Note: the PDK is modified. The flow below ran on ASAP7 with modified .lib files, in which the cells' delays, pin capacitances and power were randomly rescaled. The results are therefore not those of the original ASAP7. The other PDK files (.lef, .gds, wire RC) are unchanged.

`config.mk`:
```
export PLATFORM = asap7
export DESIGN_NAME = ftdi_tx_arbiter
export DESIGN_NICKNAME = d
export VERILOG_FILES = /design/src/rtl/ftdi_tx_arbiter.sv
export SDC_FILE = /design/constraint.sdc
export NUM_CORES = 1
export LEC_CHECK = 0
export ABC_AREA = 1
export BUFFER_PORTS_ARGS = -buffer_cell BUFx2_ASAP7_75t_R
export CAP_MARGIN = 40
export CORE_AREA = 1.2 1.2 10.7 10.9
export CORNER = WC
export DETAILED_ROUTE_END_ITERATION = 12
export DIE_AREA = 0 0 11.9 12.1
export HOLD_SLACK_MARGIN = 3.0
export PLACE_DENSITY = 0.79
export RECOVER_POWER = 100
export SLEW_MARGIN = 15
export SYNTH_ARGS = -nofsm -noshare
export SYNTH_HDL_FRONTEND = slang
export SYNTH_SLANG_ARGS = --single-unit
export WC_NLDM_LIB_FILES = /design/modified/asap7sc7p5t_AO_RVT_SS_nldm_211120.lib /design/modified/asap7sc7p5t_INVBUF_RVT_SS_nldm_220122.lib /design/modified/asap7sc7p5t_OA_RVT_SS_nldm_211120.lib /design/modified/asap7sc7p5t_SIMPLE_RVT_SS_nldm_211120.lib /design/modified/asap7sc7p5t_SEQ_RVT_SS_nldm_220123.lib
```
`constraint.sdc`:
```
# times in ps, capacitances in fF
create_clock -name tx_clk -period 380 [get_ports tx_clk]
set_clock_uncertainty 20 [all_clocks]
set_input_delay 19 -clock tx_clk [delete_from_list [all_inputs] [get_ports tx_clk]]
set_output_delay 19 -clock tx_clk [all_outputs]
set_load 2 [all_outputs]
```
`src/rtl/ftdi_tx_arbiter.sv`:
```
// Packet-level round-robin arbiter feeding the FT60x TX path from up to 8 AXI4-Stream
// sources, with an optional one-beat channel header in front of every packet.
module ftdi_tx_arbiter #(
  parameter int         NUM_CH      = 4,
  parameter int         TDATA_WIDTH = 4,
  parameter int         HDR_EN      = 1,
  parameter logic [7:0] HDR_MAGIC   = 8'hA5
) (
  input  logic                            tx_clk,
  input  logic                            rst_txclk,
  input  logic [NUM_CH-1:0]               ch_en,
  input  logic [NUM_CH-1:0]               s_axis_tvalid,
  output logic [NUM_CH-1:0]               s_axis_tready,
  input  logic [NUM_CH*TDATA_WIDTH*8-1:0] s_axis_tdata,
  input  logic [NUM_CH*TDATA_WIDTH-1:0]   s_axis_tstrb,
  input  logic [NUM_CH*TDATA_WIDTH-1:0]   s_axis_tkeep,
  input  logic [NUM_CH-1:0]               s_axis_tlast,
  output logic                            m_axis_tvalid,
  input  logic                            m_axis_tready,
  output logic [TDATA_WIDTH*8-1:0]        m_axis_tdata,
  output logic [TDATA_WIDTH-1:0]          m_axis_tstrb,
  output logic [TDATA_WIDTH-1:0]          m_axis_tkeep,
  output logic                            m_axis_tlast,
  output logic [2:0]                      grant_ch,
  output logic                            busy
);

  localparam int DW = TDATA_WIDTH * 8;

  localparam logic [1:0] S_IDLE = 2'd0;
  localparam logic [1:0] S_HDR  = 2'd1;
  localparam logic [1:0] S_DATA = 2'd2;

  logic [1:0]             state_q, state_d;
  logic [2:0]             grant_q, grant_d;
  logic [2:0]             last_grant_q, last_grant_d;
  logic [NUM_CH-1:0]      req;
  logic                   found;
  int                     idx;

  logic                   sel_valid;
  logic                   sel_last;
  logic [DW-1:0]          sel_data;
  logic [TDATA_WIDTH-1:0] sel_strb;
  logic [TDATA_WIDTH-1:0] sel_keep;
  logic [DW-1:0]          hdr_data;

  always_comb begin
    sel_valid = 1'b0;
    sel_last  = 1'b0;
    sel_data  = '0;
    sel_strb  = '0;
    sel_keep  = '0;
    for (int i = 0; i < NUM_CH; i++) begin
      if (3'(i) == grant_q) begin
        sel_valid = s_axis_tvalid[i];
        sel_last  = s_axis_tlast[i];
        sel_data  = s_axis_tdata[i*DW +: DW];
        sel_strb  = s_axis_tstrb[i*TDATA_WIDTH +: TDATA_WIDTH];
        sel_keep  = s_axis_tkeep[i*TDATA_WIDTH +: TDATA_WIDTH];
      end
    end
  end

  // Round-robin scan starts one past the last completed grant and wraps modulo NUM_CH.
  always_comb begin
    state_d      = state_q;
    grant_d      = grant_q;
    last_grant_d = last_grant_q;
    req          = s_axis_tvalid & ch_en;
    found        = 1'b0;
    idx          = 0;
    case (state_q)
      S_IDLE: begin
        if (|req) begin
          for (int k = 1; k <= NUM_CH; k++) begin
            idx = (int'(last_grant_q) + k) % NUM_CH;
            if (!found && req[idx]) begin
              found   = 1'b1;
              grant_d = 3'(idx);
            end
          end
          state_d = (HDR_EN != 0) ? S_HDR : S_DATA;
        end
      end
      S_HDR: begin
        if (m_axis_tready) state_d = S_DATA;
      end
      S_DATA: begin
        if (sel_valid && m_axis_tready && sel_last) begin
          last_grant_d = grant_q;
          state_d      = S_IDLE;
        end
      end
      default: state_d = S_IDLE;
    endcase
  end

  always_ff @(posedge tx_clk) begin
    if (rst_txclk) begin
      state_q      <= S_IDLE;
      grant_q      <= 3'd0;
      last_grant_q <= 3'(NUM_CH - 1);
    end else begin
      state_q      <= state_d;
      grant_q      <= grant_d;
      last_grant_q <= last_grant_d;
    end
  end

  always_comb begin
    hdr_data       = '0;
    hdr_data[7:0]  = HDR_MAGIC;
    hdr_data[15:8] = {5'b0, grant_q};
  end

  // Outputs are purely a function of state so reset clears them on the very next cycle.
  always_comb begin
    m_axis_tvalid = 1'b0;
    m_axis_tdata  = '0;
    m_axis_tstrb  = '0;
    m_axis_tkeep  = '0;
    m_axis_tlast  = 1'b0;
    s_axis_tready = '0;
    case (state_q)
      S_HDR: begin
        m_axis_tvalid = 1'b1;
        m_axis_tdata  = hdr_data;
        m_axis_tstrb  = '1;
        m_axis_tkeep  = '1;
      end
      S_DATA: begin
        m_axis_tvalid = sel_valid;
        m_axis_tdata  = sel_data;
        m_axis_tstrb  = sel_strb;
        m_axis_tkeep  = sel_keep;
        m_axis_tlast  = sel_last;
        for (int i = 0; i < NUM_CH; i++) begin
          if (3'(i) == grant_q) s_axis_tready[i] = m_axis_tready;
        end
      end
      default: ;
    endcase
  end

  assign grant_ch = grant_q;
  assign busy     = (state_q != S_IDLE);

endmodule

```
`asap7_excerpts/config.mk`:
```
# Some lines of asap7/config.mk
# The design's config.mk overrides what is set with ?=.
export DONT_USE_CELLS          = *x1p*_ASAP7* *xp*_ASAP7*
export DONT_USE_CELLS          += SDF* ICG*
export MIN_ROUTING_LAYER       ?= M2
export MIN_CLK_ROUTING_LAYER   ?= M4
export MAX_ROUTING_LAYER       ?= M7
```
`asap7_excerpts/tech.lef`:
```
# Some lines of asap7/lef/asap7_tech_1x_201209.lef
LAYER M2
  TYPE ROUTING ;
  DIRECTION HORIZONTAL ;
  WIDTH 0.018 ;
  PITCH 0.045 0.036 ;
END M2
LAYER M3
  TYPE ROUTING ;
  DIRECTION VERTICAL ;
  PITCH 0.036 ;
  WIDTH 0.018 ;
END M3
LAYER M4
  TYPE ROUTING ;
  DIRECTION HORIZONTAL ;
  PITCH 0.048 ;
  WIDTH 0.024 ;
END M4
LAYER M5
  TYPE ROUTING ;
  DIRECTION VERTICAL ;
  PITCH 0.048 ;
  WIDTH 0.024 ;
END M5
LAYER M6
  TYPE ROUTING ;
  DIRECTION HORIZONTAL ;
  PITCH 0.064 ;
  WIDTH 0.032 ;
END M6
LAYER M7
  TYPE ROUTING ;
  DIRECTION VERTICAL ;
  PITCH 0.064 ;
  WIDTH 0.032 ;
  TYPE ROUTING ;
  DIRECTION VERTICAL ;
END M7
# Some lines of asap7/lef/asap7sc7p5t_28_R_1x_220121a.lef
SITE asap7sc7p5t
  CLASS CORE ;
  SIZE 0.054 BY 0.270 ;
END asap7sc7p5t
```
`asap7_excerpts/setRC.tcl`:
```
# Some lines of asap7/setRC.tcl
# kohm/um and fF/um, for estimates until the routed wires are extracted.
set_layer_rc -layer M2 -resistance 4.62311E-02 -capacitance 1.84542E-01
set_layer_rc -layer M3 -resistance 3.63251E-02 -capacitance 1.53955E-01
set_layer_rc -layer M4 -resistance 2.03083E-02 -capacitance 1.89434E-01
set_layer_rc -layer M5 -resistance 1.93005E-02 -capacitance 1.71593E-01
set_layer_rc -layer M6 -resistance 1.18619E-02 -capacitance 1.76146E-01
set_layer_rc -layer M7 -resistance 1.25311E-02 -capacitance 1.47030E-01
set_wire_rc -signal -resistance 3.23151E-02 -capacitance 1.73323E-01
set_wire_rc -clock -resistance 5.13971E-02 -capacitance 1.44549E-01
```
`asap7_excerpts/modified/cells.lib`:
```
/* modified .lib: these are not the original PDK's values */
/* An excerpt, not the whole library; the values are the modified ones that the flow read. Cells:
   for some kinds of gate, the type with the most total area after synthesis of run 1. Some cells of
   the worst setup path after synthesis of run 1 are included. Delay tables are given for some arcs
   of that path, cut to the rows and columns near its slews and loads. Further tables are examples,
   with their first few index points only. Units and nominal conditions, the same in each file, are
   given once. Everything else is left out. */
/* /design/modified/asap7sc7p5t_AO_RVT_SS_nldm_211120.lib (modified) */
library (asap7sc7p5t_AO_RVT_SS_nldm_211120) {
  delay_model : table_lookup;
  capacitive_load_unit (1,ff);
  leakage_power_unit : "1pW";
  time_unit : "1ps";
  voltage_unit : "1V";
  input_threshold_pct_fall : 50;
  input_threshold_pct_rise : 50;
  nom_voltage : 0.63;
  output_threshold_pct_fall : 50;
  output_threshold_pct_rise : 50;
  slew_lower_threshold_pct_fall : 10;
  slew_lower_threshold_pct_rise : 10;
  slew_upper_threshold_pct_fall : 90;
  slew_upper_threshold_pct_rise : 90;
  lu_table_template (delay_template_7x7_x1) {
    variable_1 : input_net_transition;
    variable_2 : total_output_net_capacitance;
  }
  power_lut_template (power_template_7x7_x1) {
    variable_1 : input_transition_time;
    variable_2 : total_output_net_capacitance;
  }
  cell (AO22x1_ASAP7_75t_R) {
    area : 0.13122;
    leakage_power () {
      value : 1585.63;
    }
    pin (Y) {
      direction : output;
      function : "(A1 * A2) + (B1 * B2)";
      max_capacitance : 46.08;
      internal_power () {
        related_pin : "B2";
        when : "(!A1 * !A2 * B1)";
        rise_power (power_template_7x7_x1) {
          index_1 ("5, 10, 20");
          index_2 ("0.72, 1.44");
          values ( \
            "0.0958121, 0.0993861", \
            "0.0940025, 0.0973576", \
            "0.0908634, 0.0937425" \
          );
        }
      }
    }
    pin (A1) {
      direction : input;
      capacitance : 0.475959;
    }
    pin (A2) {
      direction : input;
      capacitance : 0.52153;
    }
    pin (B1) {
      direction : input;
      capacitance : 0.50664;
    }
    pin (B2) {
      direction : input;
      capacitance : 0.541672;
    }
  }
  cell (AOI21x1_ASAP7_75t_R) {
    area : 0.11664;
    pin (Y) {
      direction : output;
      function : "(!A1 * !B) + (!A2 * !B)";
      max_capacitance : 23.04;
      timing () {
        related_pin : "A2";
        timing_sense : negative_unate;
        timing_type : combinational;
        cell_rise (delay_template_7x7_x1) {
          index_1 ("20, 40, 80");
          index_2 ("0.36, 0.72, 1.44");
          values ( \
            "16.7525, 19.1985, 23.9128", \
            "20.3605, 23.2989, 28.7611", \
            "25.1757, 28.8482, 35.6581" \
          );
        }
      }
    }
    pin (A1) {
      direction : input;
      capacitance : 1.41035;
    }
    pin (A2) {
      direction : input;
      capacitance : 1.21293;
    }
    pin (B) {
      direction : input;
      capacitance : 1.4609;
    }
  }
}
/* /design/modified/asap7sc7p5t_INVBUF_RVT_SS_nldm_220122.lib (modified) */
library (asap7sc7p5t_INVBUF_RVT_SS_nldm_211120) {
  lu_table_template (delay_template_7x7_x1) {
    variable_1 : input_net_transition;
    variable_2 : total_output_net_capacitance;
  }
  cell (BUFx12f_ASAP7_75t_R) {
    area : 0.26244;
    pin (Y) {
      direction : output;
      function : "A";
      max_capacitance : 368.64;
      timing () {
        related_pin : "A";
        timing_sense : positive_unate;
        timing_type : combinational;
        cell_rise (delay_template_7x7_x1) {
          index_1 ("20, 40, 80");
          index_2 ("5.76, 11.52, 23.04");
          values ( \
            "28.5751, 32.8012, 40.3183", \
            "35.586, 39.8512, 47.3211", \
            "45.482, 49.8743, 57.5623" \
          );
        }
      }
    }
    pin (A) {
      direction : input;
      capacitance : 2.26282;
    }
  }
  cell (BUFx2_ASAP7_75t_R) {
    area : 0.0729;
    leakage_power () {
      value : 2376.23;
    }
    pin (Y) {
      direction : output;
      function : "A";
      max_capacitance : 92.16;
    }
    pin (A) {
      direction : input;
      capacitance : 0.52676;
    }
  }
  cell (INVx1_ASAP7_75t_R) {
    area : 0.04374;
    leakage_power () {
      value : 537.44;
    }
    pin (Y) {
      direction : output;
      function : "!A";
      max_capacitance : 46.08;
    }
    pin (A) {
      direction : input;
      capacitance : 0.74082;
    }
  }
  cell (INVx2_ASAP7_75t_R) {
    area : 0.05832;
    pin (Y) {
      direction : output;
      function : "!A";
      max_capacitance : 92.16;
      timing () {
        related_pin : "A";
        timing_sense : negative_unate;
        timing_type : combinational;
        cell_rise (delay_template_7x7_x1) {
          index_1 ("20, 40, 80");
          index_2 ("1.44, 2.88");
          values ( \
            "12.2655, 16.4804", \
            "16.2382, 22.1365", \
            "21.4517, 29.6232" \
          );
        }
      }
    }
    pin (A) {
      direction : input;
      capacitance : 1.41998;
    }
  }
}
/* /design/modified/asap7sc7p5t_OA_RVT_SS_nldm_211120.lib (modified) */
library (asap7sc7p5t_OA_RVT_SS_nldm_211120) {
  lu_table_template (delay_template_7x7_x1) {
    variable_1 : input_net_transition;
    variable_2 : total_output_net_capacitance;
  }
  power_lut_template (power_template_7x7_x1) {
    variable_1 : input_transition_time;
    variable_2 : total_output_net_capacitance;
  }
  cell (OAI21x1_ASAP7_75t_R) {
    area : 0.11664;
    leakage_power () {
      value : 1661.01;
    }
    pin (Y) {
      direction : output;
      function : "(!A1 * !A2) + (!B)";
      max_capacitance : 46.08;
      timing () {
        related_pin : "A2";
        timing_sense : negative_unate;
        timing_type : combinational;
        cell_fall (delay_template_7x7_x1) {
          index_1 ("10, 20, 40");
          index_2 ("2.88, 5.76, 11.52");
          values ( \
            "19.0266, 29.9889, 51.8191", \
            "21.3429, 32.33, 54.1974", \
            "25.915, 37.0217, 58.7575" \
          );
        }
      }
      internal_power () {
        related_pin : "B";
        when : "(!A1 * A2)";
        rise_power (power_template_7x7_x1) {
          index_1 ("5, 10, 20");
          index_2 ("0.72, 1.44, 2.88");
          values ( \
            "0.21606, 0.218763, 0.221135", \
            "0.212219, 0.214917, 0.218742", \
            "0.20704, 0.210674, 0.213223" \
          );
        }
      }
    }
    pin (A1) {
      direction : input;
      capacitance : 1.12078;
    }
    pin (A2) {
      direction : input;
      capacitance : 0.95306;
    }
    pin (B) {
      direction : input;
      capacitance : 1.27264;
    }
  }
}
/* /design/modified/asap7sc7p5t_SIMPLE_RVT_SS_nldm_211120.lib (modified) */
library (asap7sc7p5t_SIMPLE_RVT_SS_nldm_211120) {
  lu_table_template (delay_template_7x7_x1) {
    variable_1 : input_net_transition;
    variable_2 : total_output_net_capacitance;
  }
  power_lut_template (power_template_7x7_x1) {
    variable_1 : input_transition_time;
    variable_2 : total_output_net_capacitance;
  }
  cell (AND3x1_ASAP7_75t_R) {
    area : 0.08748;
    leakage_power () {
      value : 934.836;
    }
    pin (Y) {
      direction : output;
      function : "(A * B * C)";
      max_capacitance : 46.08;
      timing () {
        related_pin : "A";
        timing_sense : positive_unate;
        timing_type : combinational;
        cell_rise (delay_template_7x7_x1) {
          index_1 ("5, 10");
          index_2 ("0.72, 1.44");
          values ( \
            "45.9555, 54.3154", \
            "47.6901, 56.0008" \
          );
        }
      }
    }
    pin (A) {
      direction : input;
      capacitance : 0.751675;
    }
    pin (B) {
      direction : input;
      capacitance : 0.700252;
    }
    pin (C) {
      direction : input;
      capacitance : 0.69917;
    }
  }
  cell (NAND2x1_ASAP7_75t_R) {
    area : 0.08748;
    leakage_power () {
      value : 713.93;
    }
    pin (Y) {
      direction : output;
      function : "(!A) + (!B)";
      max_capacitance : 46.08;
      timing () {
        related_pin : "B";
        timing_sense : negative_unate;
        timing_type : combinational;
        cell_fall (delay_template_7x7_x1) {
          index_1 ("20, 40");
          index_2 ("0.72, 1.44");
          values ( \
            "11.6045, 14.723", \
            "14.9789, 19.2613" \
          );
        }
      }
      internal_power () {
        related_pin : "B";
        rise_power (power_template_7x7_x1) {
          index_1 ("5, 10, 20");
          index_2 ("0.72, 1.44, 2.88");
          values ( \
            "0.0959971, 0.0989997, 0.101184", \
            "0.0920545, 0.0958142, 0.0984182", \
            "0.0889929, 0.091021, 0.0948172" \
          );
        }
      }
    }
    pin (A) {
      direction : input;
      capacitance : 1.01739;
    }
    pin (B) {
      direction : input;
      capacitance : 1.01689;
    }
  }
  cell (NOR2x1_ASAP7_75t_R) {
    area : 0.08748;
    leakage_power () {
      value : 797.993;
    }
    pin (Y) {
      direction : output;
      function : "(!A * !B)";
      max_capacitance : 46.08;
      timing () {
        related_pin : "A";
        timing_sense : negative_unate;
        timing_type : combinational;
        cell_rise (delay_template_7x7_x1) {
          index_1 ("5, 10");
          index_2 ("0.72, 1.44, 2.88");
          values ( \
            "18.5465, 24.7311, 36.9654", \
            "20.7171, 26.9477, 39.2322" \
          );
        }
      }
    }
    pin (A) {
      direction : input;
      capacitance : 0.902597;
    }
    pin (B) {
      direction : input;
      capacitance : 0.917428;
    }
  }
  cell (OR3x1_ASAP7_75t_R) {
    area : 0.08748;
    leakage_power () {
      value : 1285.86;
    }
    pin (Y) {
      direction : output;
      function : "(A) + (B) + (C)";
      max_capacitance : 46.08;
      timing () {
        related_pin : "A";
        timing_sense : positive_unate;
        timing_type : combinational;
        cell_rise (delay_template_7x7_x1) {
          index_1 ("5, 10");
          index_2 ("0.72, 1.44");
          values ( \
            "20.7909, 26.0579", \
            "22.6757, 27.9687" \
          );
        }
      }
    }
    pin (A) {
      direction : input;
      capacitance : 0.527212;
    }
    pin (B) {
      direction : input;
      capacitance : 0.490467;
    }
    pin (C) {
      direction : input;
      capacitance : 0.490967;
    }
  }
  cell (TIELOx1_ASAP7_75t_R) {
    area : 0.04374;
    leakage_power () {
      value : 1.14404;
    }
    pin (L) {
      direction : output;
      function : "0";
    }
  }
  cell (XNOR2x1_ASAP7_75t_R) {
    area : 0.17496;
    leakage_power () {
      value : 2359.78;
    }
    pin (Y) {
      direction : output;
      function : "(A * B) + (!A * !B)";
      max_capacitance : 46.08;
      timing () {
        related_pin : "A";
        timing_sense : positive_unate;
        timing_type : combinational;
        when : "B";
        cell_rise (delay_template_7x7_x1) {
          index_1 ("5, 10, 20");
          index_2 ("0.72, 1.44, 2.88");
          values ( \
            "37.0161, 41.4762, 48.7867", \
            "38.8977, 43.2543, 50.8325", \
            "43.4002, 47.5961, 54.9967" \
          );
        }
      }
    }
    pin (A) {
      direction : input;
      capacitance : 1.29558;
    }
    pin (B) {
      direction : input;
      capacitance : 1.30379;
    }
  }
}
/* /design/modified/asap7sc7p5t_SEQ_RVT_SS_nldm_220123.lib (modified) */
library (asap7sc7p5t_SEQ_RVT_SS_nldm_220123) {
  lu_table_template (delay_template_7x7) {
    variable_1 : input_net_transition;
    variable_2 : total_output_net_capacitance;
  }
  cell (DFFHQNx1_ASAP7_75t_R) {
    area : 0.2916;
    leakage_power () {
      value : 2959.35;
    }
    pin (QN) {
      direction : output;
      function : "IQN";
      max_capacitance : 46.08;
      timing () {
        related_pin : "CLK";
        timing_sense : non_unate;
        timing_type : rising_edge;
        cell_rise (delay_template_7x7) {
          index_1 ("5, 10");
          index_2 ("1.44, 2.88");
          values ( \
            "79.5961, 92.6087", \
            "81.47, 94.4887" \
          );
        }
      }
    }
    pin (CLK) {
      direction : input;
      capacitance : 0.509167;
    }
    pin (D) {
      direction : input;
      capacitance : 0.598188;
    }
    ff (IQN,IQNN) {
      clocked_on : "CLK";
      next_state : "!D";
    }
  }
}
```
(results with the modified .lib)
; The excerpt's cells in the synthesized netlist of run 1
[synth_cells_by_type]
columns = cell_type, n, total_area_um2
row1 = AO22x1, 77, 10.104
row2 = OAI21x1, 52, 6.065
row3 = NAND2x1, 35, 3.062
row4 = INVx1, 43, 1.881
row5 = DFFHQNx1, 6, 1.750
row6 = BUFx2, 15, 1.094
row7 = AOI21x1, 6, 0.700
row8 = NOR2x1, 7, 0.612
row9 = INVx2, 8, 0.467
row10 = AND3x1, 4, 0.350
row11 = OR3x1, 4, 0.350
row12 = BUFx12f, 1, 0.262
row13 = XNOR2x1, 1, 0.175
row14 = TIELOx1, 1, 0.044
row15 = other types (11), 43, 5.395
row16 = all cells, 303, 32.309

; Slew, load and delay along the worst setup path after synthesis of run 1
; OpenSTA, ideal clock, no wires.
[synth_path_start]
kind = flip-flop to flip-flop
launch_clock_arrival_ps = 0.0
[synth_path_arcs]
columns = cell_type, arc, edge_in_out, in_slew_ps, fanout, output_load_fF, arc_delay_ps, out_arrival_ps
row1 = DFFHQNx1, CLK -> QN, rise -> rise, 0.0, 1, 2.26, 85.2, 85.2
row2 = BUFx12f, A -> Y, rise -> rise, 52.4, 8, 10.98, 42.6, 127.7
row3 = INVx4, A -> Y, rise -> fall, 23.3, 6, 8.02, 17.7, 145.4
row4 = NAND2x2, A -> Y, fall -> rise, 20.8, 3, 3.67, 23.6, 169.0
row5 = NAND2x1, B -> Y, rise -> fall, 31.7, 1, 0.95, 14.8, 183.8
row6 = OAI21x1, A2 -> Y, fall -> rise, 16.6, 2, 2.44, 25.3, 209.1
row7 = INVx2, A -> Y, rise -> fall, 45.1, 2, 3.14, 21.0, 230.1
row8 = NAND2x2, A -> Y, fall -> rise, 22.0, 2, 1.91, 19.0, 249.2
row9 = OAI21x1, A2 -> Y, rise -> fall, 21.9, 4, 4.55, 28.1, 277.3
row10 = AOI21x1, A2 -> Y, fall -> rise, 44.4, 1, 1.27, 28.2, 305.5
row11 = OAI21x1, B -> Y, rise -> fall, 36.7, 1, 1.42, 21.3, 326.8
row12 = INVx2, A -> Y, fall -> rise, 24.6, 1, 0.60, 10.5, 337.3
[synth_path_end]
arrival_time_ps = 337.3
required_time_ps = 331.4
setup_slack_ps = -5.9

(results with the modified .lib)
==> results by group, run 1 <==
Global route
  • Grt total ovfl: 0
  • Overall Global Routing Usage: 0.1081
  • First-pass GRT wire length: 2018 um
  • Pin count of the biggest net entering global routing: 37
  • Number of global-route vias before repair: 4121

Critical path
  • Slowest-stage cell, CP: DFFHQNx1
  • Data required, critical path: 341 ps
  • CP Cell Sequence: BUFx3 > INVx4 > NAND2x2 > INVx4 > BUFx6f > AO22x2 > NOR2x1 > OAI21x1 > BUFx3
  • Setup crit end kind: primary output
  • Critical path type: reg2out
  • Cell family with most CP delay: buffers and inverters
  • Crit-path max FO: 8
  • Max incr delay on CP: 104 ps
  • Critical path arrival: 420 ps
  • Crit start category: flip-flop
  • Worst Path Buf+Inv: 5

STA
  • Final hold vios: 0
  • Slack of the critical path: -79.45 ps
  • Max Transition Viols Final: 0
  • Setup_tns: -3321 ps
  • Fin crit share: 1.209
  • Max Freq: 2.176 GHz
  • Hold slack: 7.700 ps
  • RSZ-0062 raised after global routing: true
  • Final setup vio count: 50
  • Headroom to the max-slew limit: 0.6382
  • Worst-Margin Slew: 115.8 ps
  • Crit path time final: 459.5 ps

Outcome
  • Status: finished, violations left
  • Failing checks: negative setup slack

Routing
  • Initial DRT Pass Iterations: 4
  • # DRC: 0
  • DRT iter0 DRCs: 55
  • Post-route ant nets: 0
  • Wirelength per Cell: 2.119 um
  • Drt total wl: 1352 um
  • Via density: 6.434
  • Via count: 4105

Min path
  • Worst min path class: in2reg

Logic synthesis
  • Cell type with the highest aggregate area in the netlist: AO22x1
  • Mapped Avg Cell Area: 0.1066 sq um
  • Top cell type's share of synthesized area: 0.3127
  • Sequential share of the synthesized area: 0.05415
  • Largest cells by area after synthesis: AO22x1, OAI21x1, NAND2x1
  • Mapped Area: 32.31 sq um
  • Mapped Nets: 478
  • Post-Syn Instances: 303
  • Netlist cell types: 25
  • Synth warn: 1
  • Register bit total from synthesis: 6

Floorplan
  • Initial core utilization: 0.3618
  • Die span in y: 12.10 um
  • Core box area: 89.30 sq um
  • Die width: 11.90 um
  • Std-Cell Rows: 35
  • Die area: 144.0 sq um
  • IO Count: 225

Clock network
  • Clock Latency Late Sink: 59 ps
  • H-tree lvl count: 1
  • Root buf cell: BUFx2
  • Clock transition at path regs: 22 ps
  • Num CTS Buffers: 3
  • Max clock buf depth: 2
  • CTS tree: built
  • Clock sink total: 6

Placed design
  • Post-Place Worst Slack: -32.54 ps
  • Dpl cells: 615
  • Gpl congestion: 0.5846
  • Port Buf Inserts: 223
  • Detail Placement HPWL: 1121 um

Power
  • P per Cell Area: 3909 mW/mm^2
  • Leakage Power: 0.8497 uW
  • Final total power: 220.3 uW
  • Max VDD drop: 1343 uV

Final layout
  • Fillers: 487
  • Diode count: 0
  • Nets: 745
  • Area Overhead vs Synth: 74.46%
  • Layout Cells excl Fill: 638
  • Layout cell share with drive strength beyond 1: 0.5775

Flow run
  • Total of max-cap violations: 0
-- area by class of cell --
| cell class | instances | area (sq um) | area share |
|---|---|---|---|
| well taps | 70 | 2.041 | 0.03621 |
| repair buffers | 288 | 23.49 | 0.4167 |
| repair inverters | 1 | 0.07290 | 0.001293 |
| clock buffers | 3 | 0.2187 | 0.003880 |
| flip-flops and latches | 6 | 1.750 | 0.03104 |
| tie cells | 1 | 0.04374 | 0.0007760 |
| inverters | 53 | 2.668 | 0.04734 |
| multi-input cells | 216 | 26.08 | 0.4628 |
-- metrics by stage --
step / util / instance area, sq um
after floorplan: - / 32.32
after CTS: 0.6201 / 55.37
final: 0.6312 / 56.37
after detailed placement: 0.5899 / 52.68
after global routing: 0.6312 / 56.37
after global placement: 0.5899 / 52.68
-- cells in the final DEF (no fill, tap or decap) --
| cell | netlist | layout |
|---|---|---|
| BUFx2 | 15 | 234 |
| AO22x1 | 77 | 68 |
| OAI21x1 | 52 | 52 |
| INVx1 | 43 | 42 |
| NAND2x1 | 35 | 28 |
| BUFx3 | 6 | 28 |
| BUFx6f | 4 | 23 |
| NAND2x2 | 6 | 13 |
| AO22x2 | 0 | 9 |
| AO21x1 | 9 | 9 |
| NAND3x1 | 10 | 9 |
| NOR2x1 | 7 | 7 |
| AOI21x1 | 6 | 6 |
| DFFHQNx1 | 6 | 6 |
| INVx2 | 8 | 5 |
| BUFx4f | 0 | 5 |
| INVx4 | 2 | 4 |
| AND3x1 | 4 | 4 |
| OR3x1 | 4 | 4 |
| INVx3 | 0 | 2 |
| NOR2x2 | 2 | 2 |
| AO221x1 | 1 | 1 |
| AO32x1 | 1 | 1 |
| INVx6 | 0 | 1 |
| NAND3x2 | 0 | 1 |
| XOR2x1 | 1 | 1 |
| XNOR2x1 | 1 | 1 |
| TIELOx1 | 1 | 1 |
| BUFx12f | 1 | 1 |
-- power by group --
| group | leakage [uW] | internal, uW | total, uW | switching, uW |
|---|---|---|---|---|
| Sequential | 0.0166 | 18.5 | 20.0 | 1.51 |
| Combinational | 0.829 | 94.2 | 188 | 93.3 |
| Clock | 0.00356 | 6.64 | 11.9 | 5.30 |
| Total | 0.850 | 119 | 220 | 100 |
-- sequential cells by signal, indices dropped and copies added, names as in the netlist --
signal	flops
last_grant_q	2
state_q	2
grant_ch	2
-- cell families after synthesis --
group / Yosys count / synth area share
AO/OA/AOI/OAI: 146 / 0.5546
XOR/XNOR: 2 / 0.01083
buffers and inverters: 80 / 0.1579
flip-flops: 6 / 0.05415
other: 1 / 0.001354
AND/OR/NAND/NOR: 68 / 0.2211
-- worst min-delay path: stages --
cell and delay (ps):
BUFx2 20, BUFx2 33, AOI21x1 16, OAI21x1 11, INVx2 7
-- final timing paths --
kind	startpoint	to	slack (ps)	depth (start not counted)
max reg2reg	grant_ch[1]	last_grant_q[1]	-44	9
min	rst_txclk	grant_ch[0]	8	5
min reg2reg	state_q[0]	state_q[1]	117	2
max	grant_ch[1]	m_axis_tdata[5]	-79	9
-- per-layer routing --
layer	vias to the layer above	routed length, um	global-route usage
M3	356	602	0.2154
M5	0	128	0.05610
M7	-	0	0
M2	2025	403	0.2205
M6	0	0	0
M1	1597	-	-
M4	127	217	0.03428
-- synthesized netlist by cell type --
master / number
AOI21x1: 6
NOR2x1: 7
BUFx12f: 1
BUFx3: 6
XOR2x1: 1
OAI21x1: 52
AO32x1: 1
NAND2x2: 6
INVx1: 43
NOR2x2: 2
BUFx2: 15
AO22x1: 77
NAND3x1: 10
DFFHQNx1: 6
OR3x1: 4
BUFx5: 1
AO21x1: 9
NAND2x1: 35
AO221x1: 1
BUFx6f: 4
INVx4: 2
INVx2: 8
TIELOx1: 1
AND3x1: 4
XNOR2x1: 1
-- repair_timing --
item / in CTS / in global routing
setup buffers: 7 / 2
hold buffers: 2 / 0
gates cloned: 8 / 1
endpoints found under the setup margin: 53 / 53
endpoints found under the hold margin: 6 / 0
pin swaps: 12 / 10
resized for setup: 59 / 18
(Power assumes the default switching activity.)
==> run 2, diff against run 1 <==
- clock period: 380 -> 410 ps (I/O delays scaled with it)
(results with the modified .lib)
==> results by group, run 2 (synthesis gave the netlist of run 1 again) <==
Outcome
  • Status: finished, violations left
  • Failing checks: negative setup slack

Critical path
  • Critical path type: reg2out
  • Reg-to-reg endpoint: state_q[1]
  • Cell family with most CP delay: compound AO/OA/AOI/OAI gates
  • R2r setup slk: -22 ps (+22 ps)
  • CP Cell Sequence: BUFx6f > NOR2x1 > AO21x1 > AO221x1 > AO21x1 > BUFx3
  • Worst Path Buf+Inv: 2 (-3)
  • Max incr delay on CP: 89 ps (-15 ps)
  • Critical Path Stages: 6 (-3)
  • Crit start category: flip-flop
  • CP dominant cell by count: AO21x1
  • Crit-path max FO: 6 (-2)
  • Setup crit end kind: primary output
  • R2R depth: 11 (+2)
  • Slowest-stage cell, CP: DFFHQNx1
  • RR Startpoint: grant_ch[1]
  • Worst Setup SP: grant_ch[0]
  • Critical path arrival: 421 ps (about the same)
  • Data required, critical path: 370 ps (+28 ps)

Min path
  • Worst Hold Path EP: grant_ch[0]
  • Hold_sp: rst_txclk
  • Worst min path class: in2reg
  • Hold Path Stages: 5 (unchanged)

Routing
  • Post-route ant nets: 0 (unchanged)
  • DRT iter0 DRCs: 54 (-1.8%)
  • Initial DRT Pass Iterations: 3 (-1)
  • Drt total wl: 1388 um (+2.7%)
  • # DRC: 0 (unchanged)
  • Wirelength per Cell: 2.239 um (+5.6%)
  • Via count: 4084 (-0.51%)
  • Via density: 6.587 (+2.4%)

Floorplan
  • Die area: 144.0 sq um (unchanged)
  • Die span in y: 12.10 um (unchanged)
  • Die width: 11.90 um (unchanged)
  • Std-Cell Rows: 35 (unchanged)
  • Core box area: 89.30 sq um (unchanged)
  • Initial core utilization: 0.3618 (unchanged)
  • IO Count: 225 (unchanged)

Global route
  • Number of global-route vias before repair: 4004 (-2.8%)
  • First-pass GRT wire length: 1977 um (-2.0%)
  • Pin count of the biggest net entering global routing: 23 (-38%)
  • Overall Global Routing Usage: 0.1060 (-0.002099)
  • Grt total ovfl: 0 (unchanged)

Flow run
  • Total of max-cap violations: 0 (unchanged)

STA
  • Crit path time final: 461.3 ps
  • Max Freq: 2.168 GHz
  • RSZ-0062 raised after global routing: true
  • Final setup vio count: 48 (-4.0%)
  • Fin crit share: 1.125
  • Max Transition Viols Final: 0 (unchanged)
  • Headroom to the max-slew limit: 0.7055 (+0.06731)
  • Final hold vios: 0 (unchanged)
  • Slack of the critical path: -51.32 ps (+28.14 ps)
  • Worst-Margin Slew: 94.24 ps (-21.54 ps)

Clock network
  • Root buf cell: BUFx2
  • Clock Latency Late Sink: 59 ps (about the same)
  • Num CTS Buffers: 3 (unchanged)
  • H-tree lvl count: 1 (unchanged)
  • CTS tree: built
  • Max clock buf depth: 2 (unchanged)
  • Clock transition at path regs: 23 ps (about the same)
  • Clock sink total: 6 (unchanged)

Final layout
  • Design area: 55.35 sq um (-1.8%)
  • Final cell utilization of the core: 0.6198 (-0.01143)
  • Area Overhead vs Synth: 71.30%
  • Nets: 727 (-2.4%)
  • Most common cell after layout, fill and taps aside: BUFx2
  • Layout cell share with drive strength beyond 1: 0.6164 (+0.03890)
  • Diode count: 0 (unchanged)
  • Commonest non-fill, non-tap cells in the layout: BUFx2, OAI21x1, AO22x2

Power
  • P per Cell Area: 3737 mW/mm^2 (-4.4%)
  • Max VDD drop: 1285 uV (-4.3%)
  • Leakage Power: 0.8670 uW (+2.0%)

Placed design
  • Detail Placement HPWL: 1095 um (-2.3%)
  • Dpl cell area: 50.53 sq um (-4.1%)
  • Gpl congestion: 0.5758 (-1.5%)
  • Port Buf Inserts: 223 (unchanged)
-- run 2: cell count changes in the layout (fill, tap and decap cells not counted), moves of 3 or more --
cell	before	now
BUFx3	28	35
BUFx4f	5	2
BUFx2	234	212
AO22x1	68	32
BUFx6f	23	18
NAND2x2	13	8
AO22x2	9	45
NAND2x1	28	33
BUFx12f	1	4
-- run 2: how the worst max path moves through the flow --
stage | to | slack (ps)
final | m_axis_tdata[2] | -51
after global routing | m_axis_tdata[9] | -65
after CTS | m_axis_tdata[3] | -58
after detailed placement | m_axis_tdata[8] | -3
after global placement | m_axis_tdata[0] | 0.05
after floorplan | grant_ch[0] | 24
-- run 2: worst register-to-register path: stages, from the launching register on --
cell and delay (ps):
DFFHQNx1 91, BUFx6f 48, NAND2x2 25, INVx4 22, BUFx6f 34, AO22x2 40
OAI21x1 21, BUFx3 36, INVx2 13, NAND2x2 20, OAI21x1 19, AOI21x1 21
-- run 2: final cells by class --
class                   instances  area [sq um]
flip-flops and latches          6         1.750
fillers                       449         33.96
repair inverters                1       0.04374
multi-input cells             217         26.27
inverters                      53         2.654
well taps                      70         2.041
tie cells                       1       0.04374
clock buffers                   3        0.2187
repair buffers                269         22.32
-- run 2: per-stage QoR --
stage	cells	power (uW)	setup TNS, ps	setup WS (ps)	hold WS, ps
2_1_floorplan	303	114.6	0	24.10	29.28
3_3_place_gp	592	161.5	0	0.05307	42.55
3_5_place_dp	592	163.4	-8.733	-3.177	42.78
4_1_cts	610	190.9	-2105	-57.62	3.921
5_1_grt	620	214.1	-2561	-64.96	5.072
6_report	620	206.8	-1861	-51.32	4.405
-- run 2: what timing repair did --
action | 4_1_cts | 5_1_grt
resized for setup | 68 | 53
cloned | 6 | 6
endpoints found under the hold margin | 6 | 0
endpoints found under the setup margin | 46 | 50
setup buffers | 7 | 4
pin swaps | 8 | 14
hold buffers | 2 | 0
-- run 2: routing by layer --
metal	global-route usage	vias to the layer above	wire, um
M5	0.06428	0	148
M2	0.2071	2040	404
M1	-	1565	-
M3	0.2062	349	618
M4	0.04136	130	217
M7	0	-	0
M6	0	0	0
-- run 2: report_power, final --
| group | internal (uW) | total (uW) | switching [uW] | leakage, uW |
|---|---|---|---|---|
| sequential | 17.1 | 18.4 | 1.24 | 0.0166 |
| combinational | 88.5 | 177 | 87.5 | 0.847 |
| clock | 6.18 | 11.6 | 5.37 | 0.00356 |
| total | 112 | 207 | 94.1 | 0.867 |
==> run 3, diff against run 2 <==
- PLACE_DENSITY: 0.79 -> unset
- PLACE_DENSITY_LB_ADDON: unset -> 0.05
(results with the modified .lib)
==> results by group, run 3 (synthesis gave the netlist of run 1 again) <==
Outcome
  • Status: finished, violations left
  • Failing checks: negative setup slack

Power
  • Leakage Power: 0.9729 uW (+12%)
  • Max VDD drop: 1122 uV (-13%)
  • P per Cell Area: 3729 mW/mm^2 (-0.19%)

Final layout
  • Storage cell area: 1.750 sq um (unchanged)
  • Design area: 57.42 sq um (+3.7%)
  • Most common cell after layout, fill and taps aside: BUFx2
  • Diode count: 0 (unchanged)
  • Area Overhead vs Synth: 77.71%
  • Fillers: 542 (+21%)
  • Final cell utilization of the core: 0.6429 (+0.02318)
  • Nets: 741 (+1.9%)
  • Multi-input gate area: 26.27 sq um (unchanged)
  • Commonest non-fill, non-tap cells in the layout: BUFx2, OAI21x1, BUFx3
  • Layout cell share with drive strength beyond 1: 0.6330 (+0.01662)

Critical path
  • Critical path arrival: 433 ps (+12 ps)
  • R2r setup slk: -8 ps (+14 ps)
  • Reg-to-reg endpoint: state_q[1]
  • Critical Path Stages: 8 (+2)
  • Worst Setup SP: grant_ch[1]
  • Max incr delay on CP: 96 ps (+7 ps)
  • Setup crit end kind: primary output
  • CP Cell Sequence: BUFx6f > NOR2x2 > BUFx6f > BUFx4f > AO22x1 > NOR2x1 > OAI21x1 > BUFx3
  • Worst Path Buf+Inv: 4 (+2)
  • Cell family with most CP delay: buffers and inverters
  • R2R depth: 10 (-1)
  • Slowest-stage cell, CP: DFFHQNx1
  • Crit start category: flip-flop
  • Crit-path max FO: 6 (unchanged)
  • CP dominant cell by count: BUFx6f
  • Data required, critical path: 370 ps (about the same)
  • Critical path type: reg2out
  • RR Startpoint: grant_ch[1]
  • CP endpoint: m_axis_tdata[0]

Routing
  • Drt total wl: 1385 um (-0.22%)
  • Via density: 6.396 (-2.9%)
  • # DRC: 0 (unchanged)
  • Post-route ant nets: 0 (unchanged)
  • Wirelength per Cell: 2.185 um (-2.4%)
  • M2 WL: 417 um (+3.2%)
  • Routed wl M3: 610 um (-1.3%)
  • Initial DRT Pass Iterations: 3 (unchanged)
  • Routed length on M4: 188 um (-13%)
  • DRT iter0 DRCs: 69 (+28%)
  • Via count: 4055 (-0.71%)

STA
  • Final hold vios: 0 (unchanged)
  • Fin crit share: 1.154 (+0.02906)
  • Slack of the critical path: -63.23 ps (-11.92 ps)
  • Crit path time final: 473.2 ps (+11.92 ps)
  • Worst-Margin Slew: 106.2 ps (+11.93 ps)
  • Headroom to the max-slew limit: 0.6682 (-0.03727)
  • RSZ-0062 raised after global routing: true
  • Final setup vio count: 48 (unchanged)
  • Max Freq: 2.113 GHz (-2.5%)
  • Hold slack: 5.645 ps (+1.240 ps)
  • Max Transition Viols Final: 0 (unchanged)

Placed design
  • Dpl cell area: 50.67 sq um (+0.26%)
  • Detail Placement HPWL: 1071 um (-2.2%)
  • Port Buf Inserts: 223 (unchanged)
  • Gpl congestion: 0.5543 (-3.7%)

Floorplan
  • Std-Cell Rows: 35 (unchanged)
  • Core box area: 89.30 sq um (unchanged)
  • IO Count: 225 (unchanged)
  • Initial core utilization: 0.3618 (unchanged)
  • Die span in y: 12.10 um (unchanged)
  • Die width: 11.90 um (unchanged)
  • Die area: 144.0 sq um (unchanged)

Clock network
  • Clock sink total: 6 (unchanged)
  • Num CTS Buffers: 3 (unchanged)
  • H-tree lvl count: 1 (unchanged)
  • Clock transition at path regs: 23 ps (about the same)
  • Root buf cell: BUFx2
  • Clock Latency Late Sink: 58 ps (about the same)
  • CTS tree: built
  • Max clock buf depth: 2 (unchanged)

Global route
  • Overall Global Routing Usage: 0.1100 (+0.004053)
  • Number of global-route vias before repair: 4069 (+1.6%)
  • First-pass GRT wire length: 2037 um (+3.0%)
  • Grt total ovfl: 0 (unchanged)
  • Pin count of the biggest net entering global routing: 24 (+4.3%)

Flow run
  • Total of max-cap violations: 0 (unchanged)

Min path
  • Worst min path class: in2reg
==> run 3: cell types whose count changed in the layout (fill, tap and decap cells not counted), sizes merged <==
cell,change
BUF,+13
INV,+2
NOR2,-1
==> run 3: through the flow <==
stage | total power, uW | setup slack (ps) | cells | TNS [ps]
after floorplan | 114.6 | 24.10 | 303 | 0
after global placement | 161.3 | -2.887 | 593 | -10.69
after detailed placement | 162.1 | -6.250 | 593 | -42.41
after CTS | 205.1 | -54.17 | 620 | -1727
after global routing | 222.4 | -76.44 | 634 | -2970
final | 214.1 | -63.23 | 634 | -2139
==> run 3: how the worst min path moves through the flow <==
stage | start | end | slack (ps) | cells after the start
global route | rst_txclk | grant_ch[0] | 4 | 5
floorplan | m_axis_tready | state_q[0] | 29 | 3
global placement | rst_txclk | state_q[0] | 41 | 2
finish | rst_txclk | grant_ch[0] | 6 | 5
CTS | rst_txclk | grant_ch[0] | 4 | 5
detailed placement | rst_txclk | grant_ch[1] | 42 | 2
==> run 3: worst reg2reg max path, delay by kind of cell (launching register included) <==
family	cells	stage delay, ps
buffers and inverters	4	122
AO/OA/AOI/OAI	4	110
flip-flops	1	96
AND/OR/NAND/NOR	2	47
==> run 3: what timing repair did <==
| item | in CTS | in global routing |
|---|---|---|
| gates resized for setup | 95 | 73 |
| hold endpoints to repair | 6 | 0 |
| hold buffers | 2 | 0 |
| setup buffers | 10 | 11 |
| gates cloned | 12 | 3 |
| pin swaps | 13 | 14 |
| endpoints found under the setup margin | 48 | 50 |
==> run 3: layer usage <==
metal  GRT usage  vias to the layer above  share of wire
M1             -                     1590              -
M5       0.07556                        0           0.12
M2        0.2143                     1994           0.30
M4       0.03853                      151           0.14
M3        0.2114                      320           0.44
M6             0                        0              0
M7             0                        -              0
==> run 3: layout make-up <==
cell class,instances,share of cell area
multi-input combinational,216,0.4576
tap,70,0.03555
tie,1,0.0007618
timing repair inverter,3,0.003555
sequential,6,0.03047
clock buffer,3,0.003809
inverter,53,0.04698
timing repair buffer,282,0.4213
==> run 3: power by group <==
part	leakage (uW)	switching, uW	internal (uW)	total [uW]
Combinational	0.953	89.6	93.9	184
Sequential	0.0166	1.30	17.1	18.4
Clock	0.00356	5.09	6.17	11.3
Total	0.973	96.0	117	214
